### src/rtl/video_pkg.sv
// -----------------------------------------------------------------------------
// video_pkg
// Shared types and constants for the raster timing generator.
//   timing_t      : the eight horizontal/vertical timing fields (pixels / lines)
//   VGA_640x480   : default 640x480@60 timing
//   vtg_state_e   : sequencer states of video_timing_gen
//   BAR_*         : RGB888 colours of the eight test-pattern bars
//   bar_colour()  : bar index (0 = leftmost) to RGB888
// -----------------------------------------------------------------------------
package video_pkg;

    typedef struct packed {
        int unsigned h_active;
        int unsigned h_front;
        int unsigned h_sync;
        int unsigned h_back;
        int unsigned v_active;
        int unsigned v_front;
        int unsigned v_sync;
        int unsigned v_back;
    } timing_t;

    localparam timing_t VGA_640x480 = '{
        h_active: 640, h_front: 16, h_sync: 96, h_back: 48,
        v_active: 480, v_front: 10, v_sync: 2,  v_back: 33
    };

    typedef enum logic [0:0] {
        S_IDLE = 1'b0,
        S_RUN  = 1'b1
    } vtg_state_e;

    localparam logic [23:0] BAR_WHITE   = 24'hFFFFFF;
    localparam logic [23:0] BAR_YELLOW  = 24'hFFFF00;
    localparam logic [23:0] BAR_CYAN    = 24'h00FFFF;
    localparam logic [23:0] BAR_GREEN   = 24'h00FF00;
    localparam logic [23:0] BAR_MAGENTA = 24'hFF00FF;
    localparam logic [23:0] BAR_RED     = 24'hFF0000;
    localparam logic [23:0] BAR_BLUE    = 24'h0000FF;
    localparam logic [23:0] BAR_BLACK   = 24'h000000;

    function automatic logic [23:0] bar_colour(input logic [2:0] idx);
        logic [23:0] rgb;
        case (idx)
            3'd0:    rgb = BAR_WHITE;
            3'd1:    rgb = BAR_YELLOW;
            3'd2:    rgb = BAR_CYAN;
            3'd3:    rgb = BAR_GREEN;
            3'd4:    rgb = BAR_MAGENTA;
            3'd5:    rgb = BAR_RED;
            3'd6:    rgb = BAR_BLUE;
            default: rgb = BAR_BLACK;
        endcase
        return rgb;
    endfunction

endpackage

### src/rtl/video_timing_gen_wrap_counter.sv
// -----------------------------------------------------------------------------
// wrap_counter
// Up-counter that wraps from Max back to 0.
//   clk_i   : clock
//   rst_ni  : asynchronous active-low reset (count -> 0)
//   inc_i   : advance by one
//   clr_i   : synchronous clear to 0 (has priority over inc_i)
//   cnt_o   : current count
//   wrap_o  : high when this increment takes the count from Max to 0
// -----------------------------------------------------------------------------
module wrap_counter #(
    parameter int Width = 12,
    parameter int Max   = 799
) (
    input  logic             clk_i,
    input  logic             rst_ni,
    input  logic             inc_i,
    input  logic             clr_i,
    output logic [Width-1:0] cnt_o,
    output logic             wrap_o
);

    localparam logic [Width-1:0] MaxVal = Width'(Max);

    logic [Width-1:0] r_cnt;

    assign cnt_o  = r_cnt;
    assign wrap_o = inc_i && (r_cnt == MaxVal);

    always_ff @(posedge clk_i or negedge rst_ni) begin
        if (!rst_ni) begin
            r_cnt <= '0;
        end else if (clr_i) begin
            r_cnt <= '0;
        end else if (inc_i) begin
            r_cnt <= (r_cnt == MaxVal) ? '0 : r_cnt + 1'b1;
        end
    end

endmodule

### src/rtl/video_timing_gen.sv
// -----------------------------------------------------------------------------
// video_timing_gen
// Parametrised raster timing generator (pixel clock domain).
// Line order: active, front porch, sync, back porch; frames likewise in lines.
//   clk_i    : pixel clock
//   rst_ni   : asynchronous active-low reset
//   en_i     : advance enable, one pixel per enabled clock
//   hsync_o  : horizontal sync, asserted level HSyncPol
//   vsync_o  : vertical sync, asserted level VSyncPol
//   den_o    : data enable, high in the active region
//   x_o, y_o : current column / row
//   sol_o    : high while x == 0
//   sof_o    : high while x == 0 and y == 0
//   pix_o    : RGB888 colour bars, only with VIDEO_TIMING_GEN_PATTERN_EN defined
//
// FSM states
//   state  | meaning
//   S_IDLE | out of reset, counters parked at (0,0), waiting for first en_i
//   S_RUN  | raster running, counters advance on every en_i edge
// -----------------------------------------------------------------------------
module video_timing_gen
    import video_pkg::*;
#(
    parameter int   CntWidth = 12,
    parameter int   HActive  = int'(VGA_640x480.h_active),
    parameter int   HFront   = int'(VGA_640x480.h_front),
    parameter int   HSync    = int'(VGA_640x480.h_sync),
    parameter int   HBack    = int'(VGA_640x480.h_back),
    parameter int   VActive  = int'(VGA_640x480.v_active),
    parameter int   VFront   = int'(VGA_640x480.v_front),
    parameter int   VSync    = int'(VGA_640x480.v_sync),
    parameter int   VBack    = int'(VGA_640x480.v_back),
    parameter logic HSyncPol = 1'b0,
    parameter logic VSyncPol = 1'b0
) (
    input  logic                clk_i,
    input  logic                rst_ni,
    input  logic                en_i,
    output logic                hsync_o,
    output logic                vsync_o,
    output logic                den_o,
    output logic [CntWidth-1:0] x_o,
    output logic [CntWidth-1:0] y_o,
    output logic                sol_o,
    output logic                sof_o
`ifdef VIDEO_TIMING_GEN_PATTERN_EN
    ,
    output logic [23:0]         pix_o
`endif
);

    localparam int HTotal = HActive + HFront + HSync + HBack;
    localparam int VTotal = VActive + VFront + VSync + VBack;

    // One extra bit so region bounds equal to 2^CntWidth still compare correctly.
    localparam int PW = CntWidth + 1;
    localparam logic [PW-1:0] HActEnd  = PW'(HActive);
    localparam logic [PW-1:0] HSyncBeg = PW'(HActive + HFront);
    localparam logic [PW-1:0] HSyncEnd = PW'(HActive + HFront + HSync);
    localparam logic [PW-1:0] VActEnd  = PW'(VActive);
    localparam logic [PW-1:0] VSyncBeg = PW'(VActive + VFront);
    localparam logic [PW-1:0] VSyncEnd = PW'(VActive + VFront + VSync);

    if (CntWidth < 1 || HActive < 1 || HFront < 1 || HSync < 1 || HBack < 1 ||
        VActive < 1 || VFront < 1 || VSync < 1 || VBack < 1) begin : g_chk_min
        $error("video_timing_gen: every size parameter must be at least 1");
    end
    if (longint'(HTotal) > (longint'(1) << CntWidth) ||
        longint'(VTotal) > (longint'(1) << CntWidth)) begin : g_chk_tot
        $error("video_timing_gen: HTotal/VTotal exceed 2^CntWidth");
    end

    vtg_state_e r_state;
    vtg_state_e w_state_nxt;
    logic       w_advance;

    always_ff @(posedge clk_i or negedge rst_ni) begin
        if (!rst_ni) begin
            r_state <= S_IDLE;
        end else begin
            r_state <= w_state_nxt;
        end
    end

    always_comb begin
        w_state_nxt = r_state;
        if (r_state == S_IDLE && en_i) begin
            w_state_nxt = S_RUN;
        end
    end

    // The first enabled edge only leaves idle; it presents (0,0) without counting.
    always_comb begin
        w_advance = 1'b0;
        if (r_state == S_RUN) begin
            w_advance = en_i;
        end
    end

    logic [CntWidth-1:0] w_h_cnt;
    logic [CntWidth-1:0] w_v_cnt;
    logic                w_h_wrap;
    logic                w_v_wrap;

    wrap_counter #(.Width(CntWidth), .Max(HTotal - 1)) u_h_cnt (
        .clk_i  (clk_i),
        .rst_ni (rst_ni),
        .inc_i  (w_advance),
        .clr_i  (1'b0),
        .cnt_o  (w_h_cnt),
        .wrap_o (w_h_wrap)
    );

    wrap_counter #(.Width(CntWidth), .Max(VTotal - 1)) u_v_cnt (
        .clk_i  (clk_i),
        .rst_ni (rst_ni),
        .inc_i  (w_h_wrap),
        .clr_i  (1'b0),
        .cnt_o  (w_v_cnt),
        .wrap_o (w_v_wrap)
    );

    // Position the counters will hold after this edge; outputs are decoded from
    // it so the registered flags line up with the registered coordinates.
    logic [CntWidth-1:0] w_h_nxt;
    logic [CntWidth-1:0] w_v_nxt;
    logic [PW-1:0]       w_hx;
    logic [PW-1:0]       w_vx;
    logic                w_den_nxt;
    logic                w_hs_on;
    logic                w_vs_on;

    always_comb begin
        w_h_nxt = w_h_cnt;
        w_v_nxt = w_v_cnt;
        if (w_h_wrap) begin
            w_h_nxt = '0;
        end else if (w_advance) begin
            w_h_nxt = w_h_cnt + 1'b1;
        end
        if (w_v_wrap) begin
            w_v_nxt = '0;
        end else if (w_h_wrap) begin
            w_v_nxt = w_v_cnt + 1'b1;
        end
    end

    assign w_hx      = {1'b0, w_h_nxt};
    assign w_vx      = {1'b0, w_v_nxt};
    assign w_den_nxt = (w_hx < HActEnd) && (w_vx < VActEnd);
    assign w_hs_on   = (w_hx >= HSyncBeg) && (w_hx < HSyncEnd);
    assign w_vs_on   = (w_vx >= VSyncBeg) && (w_vx < VSyncEnd);

    always_ff @(posedge clk_i or negedge rst_ni) begin
        if (!rst_ni) begin
            hsync_o <= ~HSyncPol;
            vsync_o <= ~VSyncPol;
            den_o   <= 1'b0;
            x_o     <= '0;
            y_o     <= '0;
            sol_o   <= 1'b0;
            sof_o   <= 1'b0;
        end else if (en_i) begin
            hsync_o <= w_hs_on ? HSyncPol : ~HSyncPol;
            vsync_o <= w_vs_on ? VSyncPol : ~VSyncPol;
            den_o   <= w_den_nxt;
            x_o     <= w_h_nxt;
            y_o     <= w_v_nxt;
            sol_o   <= (w_h_nxt == '0);
            sof_o   <= (w_h_nxt == '0) && (w_v_nxt == '0);
        end
    end

`ifdef VIDEO_TIMING_GEN_PATTERN_EN
    // Bar edges k*HActive/8 are constants; the last bar keeps any remainder.
    logic [2:0]  w_bar;
    logic [23:0] w_pix_nxt;

    always_comb begin
        w_bar = '0;
        for (int k = 1; k < 8; k++) begin
            if (w_hx >= PW'((k * HActive) / 8)) begin
                w_bar = 3'(k);
            end
        end
        w_pix_nxt = w_den_nxt ? bar_colour(w_bar) : 24'h000000;
    end

    always_ff @(posedge clk_i or negedge rst_ni) begin
        if (!rst_ni) begin
            pix_o <= '0;
        end else if (en_i) begin
            pix_o <= w_pix_nxt;
        end
    end
`endif

endmodule
### config.mk
export PLATFORM = asap7
export DESIGN_NAME = video_timing_gen
export DESIGN_NICKNAME = d
export VERILOG_FILES = /design/src/rtl/video_pkg.sv /design/src/rtl/video_timing_gen_wrap_counter.sv /design/src/rtl/video_timing_gen.sv
export SDC_FILE = /design/constraint.sdc
export NUM_CORES = 1
export LEC_CHECK = 0
export BUFFER_PORTS_ARGS = -buffer_cell BUFx3_ASAP7_75t_R
export CORE_MARGIN = 1.5
export CORE_UTILIZATION = 59
export CORNER = TC
export CTS_CLUSTER_SIZE = 24
export DETAILED_ROUTE_END_ITERATION = 8
export PLACE_DENSITY = 0.81
export SKIP_LAST_GASP = 1
export SYNTH_ARGS = -nofsm -noshare
export SYNTH_HDL_FRONTEND = slang
export SYNTH_SLANG_ARGS = --single-unit
### constraint.sdc
# times in ps, capacitances in fF
create_clock -name clk_i -period 405 [get_ports clk_i]
set_input_delay 40.5 -clock clk_i [delete_from_list [all_inputs] [get_ports clk_i]]
set_output_delay 40.5 -clock clk_i [all_outputs]
set_load 0.5 [all_outputs]
# Yosys cells after proc, flatten, opt, wreduce, memory -nomap -nowiden
# Cells that the tools add are included.
dict set report word_totals {
  ff_bits 54
  wordCells 39
  in_bits 3
  output_inout_bits 29
}
dict set report op_classes {
  n_eq_ne 2
  reduce_logical 9
  muxes 9
  n_bitwise 1
  order_cmp 6
  n_addsub 2
}
# operator n
set op_table {}
lappend op_table {{12-bit 2-to-1 mux} 6}
lappend op_table {{12-bit by 1-bit adder with 12-bit output (second input constant)} 2}
lappend op_table {{12-bit by 10-bit equality test with 1-bit output (second input constant)} 2}
lappend op_table {{12-bit zero test} 2}
lappend op_table {{12-bit by 10-bit < comparator with 1-bit output (second input constant)} 2}
lappend op_table {{12-bit by 9-bit < comparator with 1-bit output (second input constant)} 2}
lappend op_table {{12-bit by 10-bit greater-or-equal comparator with 1-bit output (second input constant)} 1}
lappend op_table {{12-bit by 9-bit greater-or-equal comparator with 1-bit output (second input constant)} 1}
lappend op_table {{1-bit logical AND} 7}
lappend op_table {{1-bit 2-to-1 mux} 3}
lappend op_table {{1-bit NOT} 1}

# Logic depth before layout (Yosys ltp)
dict set report depth {
  ltp_word 7
  mapped_depth 8
  mapped_depth_nobuf 7
}

# Modules after synthesis
# Synthesis repeated with hierarchy kept, for this count alone.
dict set report unflattened {
  cells_unflattened 378
  hier_area_um2 51.905
}
# mod cells_each n_inst area_each_um2 seq_area_each_um2
set modules_own_cells {}
lappend modules_own_cells {video_timing_gen 235 1 31.755 11.372}
lappend modules_own_cells {{wrap_counter (u_v_cnt)} 73 1 10.250 4.549}
lappend modules_own_cells {{wrap_counter (u_h_cnt)} 70 1 9.900 4.549}

# Least setup slack after synthesis
# Ideal clock, no wire load.
dict set report synth_timing {
  path_type {reg2reg}
  from {register u_h_cnt.r_cnt[2], in the netlist u_h_cnt.cnt_o[2]}
  to {register sof_o}
  setup_ps 19.0
  arrival_time_ps 342.3
  required_time_ps 386.0
  path_slack_ps 43.7
  synth_period_minus_slack_ps 361.3
  n_path_buf 1
  path_stages_with_launch 8
  cell_sequence {DFFASRHQNx1 > OR5x1 > OR3x1 > BUFx6f > OR5x1 > XNOR2x2 > AND5x1 > AO31x2}
}
dict set report synth_between {
  elab_chain_cells 6
  word_cells_on_any_way 11
  cone_classes {1 x add/sub; 1 x eq/ne; 4 x mux; 5 x reduce/logical}
}
# element line_no
set synth_lines {}
lappend synth_lines {{from (decl)} video_timing_gen_wrap_counter.sv:25} ;# logic [Width-1:0] r_cnt;
lappend synth_lines {{from (signal assigned)} video_timing_gen_wrap_counter.sv:36} ;# r_cnt <= (r_cnt == MaxVal) ? '0 : r_cnt + 1'b1;
lappend synth_lines {{parallel branches: the longest is 5 deep, another holds 12-bit by 1-bit adder with 12-bit output} -}
lappend synth_lines {{1-bit logical AND (*)} video_timing_gen.sv:170} ;# sof_o <= (w_h_nxt == '0) && (w_v_nxt == '0);
lappend synth_lines {{to (signal assigned)} video_timing_gen.sv:170}
lappend synth_lines {{to (decl)} video_timing_gen.sv:45} ;# output logic sof_o
# Every way passes the cells marked *.
# A chain may end at the register's enable or synchronous reset.

# Final worst setup path
dict set report layout_timing {
  from {register r_state}
  to {register sof_o}
}
dict set report layout_between {
  elab_chain_cells 6
  word_cells_on_any_way 10
  cone_classes {5 x mux; 5 x reduce/logical}
}
# element line_no
set layout_lines {}
lappend layout_lines {{from (decl)} video_timing_gen.sv:73} ;# vtg_state_e r_state;
lappend layout_lines {{from (signal assigned)} video_timing_gen.sv:81} ;# r_state <= w_state_nxt;
lappend layout_lines {{1-bit 2-to-1 mux (*)} video_timing_gen.sv:95} ;# if (r_state == S_RUN) begin
lappend layout_lines {{1-bit logical AND} video_timing_gen_wrap_counter.sv:28} ;# assign wrap_o = inc_i && (r_cnt == MaxVal);
lappend layout_lines {{12-bit 2-to-1 mux / 1-bit logical AND (equally long branches)} {video_timing_gen.sv:143, video_timing_gen_wrap_counter.sv:28}}
lappend layout_lines {{12-bit 2-to-1 mux} video_timing_gen.sv:141} ;# if (w_v_wrap) begin
lappend layout_lines {{12-bit zero test} video_timing_gen.sv:170}
lappend layout_lines {{1-bit logical AND (*)} video_timing_gen.sv:170}
# Mark *: on every way between the ends. The rest lies on a longest branch, timed or not.

==> out/results.ini <==
[status]
outcome = finished, final reports clean

[setup_path]
cp_top_family = simple AND/OR/NAND/NOR gates
reg2reg_depth = 6
crit_arrival_ps = 417
r2r-end = sof_o$_DFFE_PN0P_
crit_top_cell = OR5x1
worst-r2r-setup-slack_ps = 32
path_class = flip-flop to flip-flop
critPathBufInv = 0
slowest_stage = DFFASRHQNx1
startpoint = r_state$_DFFE_PN0P_
end_kind = flip-flop
worstSetupStartpointType = flip-flop
worstPathRequired_ps = 449
critical_path.max_stage_delay_ps = 89
r2r-start = r_state$_DFFE_PN0P_
path_cells = OR5x1 -> OR3x1 -> OR5x1 -> XNOR2x2 -> AND5x1 -> AO31x2
crit_fanout = 12

[finish]
antenna_cells = 0
fillCellCount = 370
area.growth.synth_to_final_pct = 16.6
drive_gt1_share_pct = 24.3
final_cell_mix = DFFASRHQNx1, TIEHIx1, INVx1
final_cell_count_no_fill = 426
final_util_pct = 71.7
finalNetCount = 368

[floorplanning]
start_util_pct = 61.5
die_y_um = 11.4
core-area_um2 = 67.8
dieArea_um2 = 130
core.rowCount = 30
ios = 32
die_w_um = 11.4

[synth]
avgSynthCellArea_um2 = 0.148
synth_cell_type_count = 35
synthCells = 281
async_reset_ff_share_pct = 100
netlist_area_um2 = 41.7
synth-seq-cells = 54
ys.flop_type = DFFASRHQNx1
synthXorXnorAreaFrac_pct = 5.80
synth_warnings = 1
synth_comb_area_leader = simple AND/OR/NAND/NOR gates
yosysSeqAreaShare_pct = 49.1
synth_compound_area_share_pct = 15.3
synthAdderAreaFrac_pct = 0
synthSimpleGateAreaFrac_pct = 22.5

[sta]
fmax_ghz = 2.68
slew_violations = 0
max_slew.worst_pin.slew_ps = 167
period_needed_ps = 373
slew_headroom_pct = 47.9
rsz0062_at_grt = no
setup_viol = 0
setup_tns_ps = 0
skew_ps = 6.77
fin_crit_sh_pct = 92.2
final_hold_viol_count = 0

[power]
leakagePower_nw = 30.4
p_sw_share_pct = 35.0
comb_power_share_pct = 35.0
ir_drop_uv = 2610
p_clk_share_pct = 16.6
power_switching_w = 0.000151
p_int_w = 0.000280
totalPowerFinal_w = 0.000430
cellPowerDensity_nw_per_um2 = 8850
seqPwrFrac_pct = 48.4

[clocking]
clockBufferDepth = 2
insertion_delay_ps = 59
cts_setup_buffers = 0
cts_num_sinks = 54
cts_made_buffers = 5
clk_pin_slew_ps = 47
cts_tree = done
htreeDepth = 2
root_buffer = BUFx2

[placed_design]
portBuffers = 31
dp_cells = 417
gp_congestion = 0.569
dp_hpwl_um = 533

[drt]
wl_per_cell_um = 1.64
dr.pass1.iters = 4
viasPerCell = 6.47
ant_nets = 0
route.detailed.drc = 0
first_iter_violations = 118
routed_wl_um = 698
vias = 2755

[global_route]
grt_pass1_wl_mm = 1.18
grt_max_degree = 55
grt_usage_pct = 6.62
grt-ovfl-total = 0
grt_pass1_vias = 2478

[min_path]
hold_class = input pin to async pin

[job]
cap_viol_max_count = 0

-- state kept, by name (all words and copies together), names as in the netlist --
signal         count
den_o              1
hsync_o            1
r_state            1
sof_o              1
sol_o              1
u_h_cnt.cnt_o     12
u_v_cnt.cnt_o     12
vsync_o            1
x_o               12
y_o               12
-- per-layer routing --
metal / wire [um] / up-vias / GRT usage, %
M4: 76 / 20 / 1.97
M1: - / 1059 / -
M3: 332 / 172 / 12.5
M6: 0 / 0 / 0
M2: 273 / 1504 / 16.2
M5: 16 / 0 / 1.73
M7: 0 / - / 0
-- timing repair --
action	in CTS	in global routing
hold buffers	0	1
gates resized for setup	0	0
setup endpoints to repair	0	0
hold endpoints to repair	0	2
-- synthesized netlist by cell type, drive strengths merged (3+ instances only) --
cell type	count	area [um2]
AND5	4	0.467
BUF	11	0.875
NAND2	10	0.875
AOI211	3	0.525
AND2	10	0.875
INV	48	2.14
OA21	6	0.612
XNOR2	7	1.14
OAI21	3	0.350
OR3	11	0.962
OR4	13	1.33
AND3	8	0.700
AND4	5	0.510
AO21	27	2.36
DFFASRHQN	54	20.5
OR2	5	0.437
NOR2	22	1.92
XOR2	8	1.28
OR5	7	0.816
-- how the worst max path moves through the flow --
stage	end	cells past startpoint	slack (ps)
floorplan	sof_o$_DFFE_PN0P_	7	44
global placement	vsync_o$_DFFE_PN1P_	6	48
detailed placement	sof_o$_DFFE_PN0P_	6	45
CTS	sof_o$_DFFE_PN0P_	6	35
global route	sof_o$_DFFE_PN0P_	6	23
finish	sof_o$_DFFE_PN0P_	6	32
-- cell type report --
cell class | instances | area [um2] | share of cell area (%)
Sequential cell | 54 | 20.5 | 42.1
Tie cell | 54 | 2.36 | 4.86
Clock inverter | 2 | 0.146 | 0.300
Multi-Input combinational cell | 167 | 18.2 | 37.4
Clock buffer | 6 | 0.539 | 1.11
Tap cell | 60 | 1.75 | 3.60
Inverter | 48 | 2.14 | 4.41
Timing Repair Buffer | 35 | 3.05 | 6.27
-- through the flow --
stage / hold slack, ps / cell area, um2 / worst slack (ps)
global route: 15.1 / 48.6 / 23.5
floorplan: 13.8 / 44.0 / 43.7
detailed placement: 70.1 / 47.9 / 45.5
finish: 10.6 / 48.6 / 31.6
CTS: 1.53 / 48.6 / 34.7
global placement: 69.1 / 47.9 / 48.3
-- power groups by stage --
| stage | Sequential, W | Combinational [W] | Clock, W |
|---|---|---|---|
| 3_3_place_gp | 0.000212 | 0.000150 | 0 |
| 4_1_cts | 0.000208 | 0.000152 | 0.0000731 |
| 6_report | 0.000208 | 0.000151 | 0.0000713 |
| 5_1_grt | 0.000211 | 0.000159 | 0.0000772 |
| 3_5_place_dp | 0.000213 | 0.000151 | 0 |
| 2_1_floorplan | 0.000209 | 0.000114 | 0 |
-- cell families after synthesis --
family	count (synthesis)
DFF	54
buffers and inverters	59
xor gates and xnor gates	15
and+or+nand+nor	98
AOI/OAI and AO/OA	54
other	1
(Power assumes the default switching activity.)
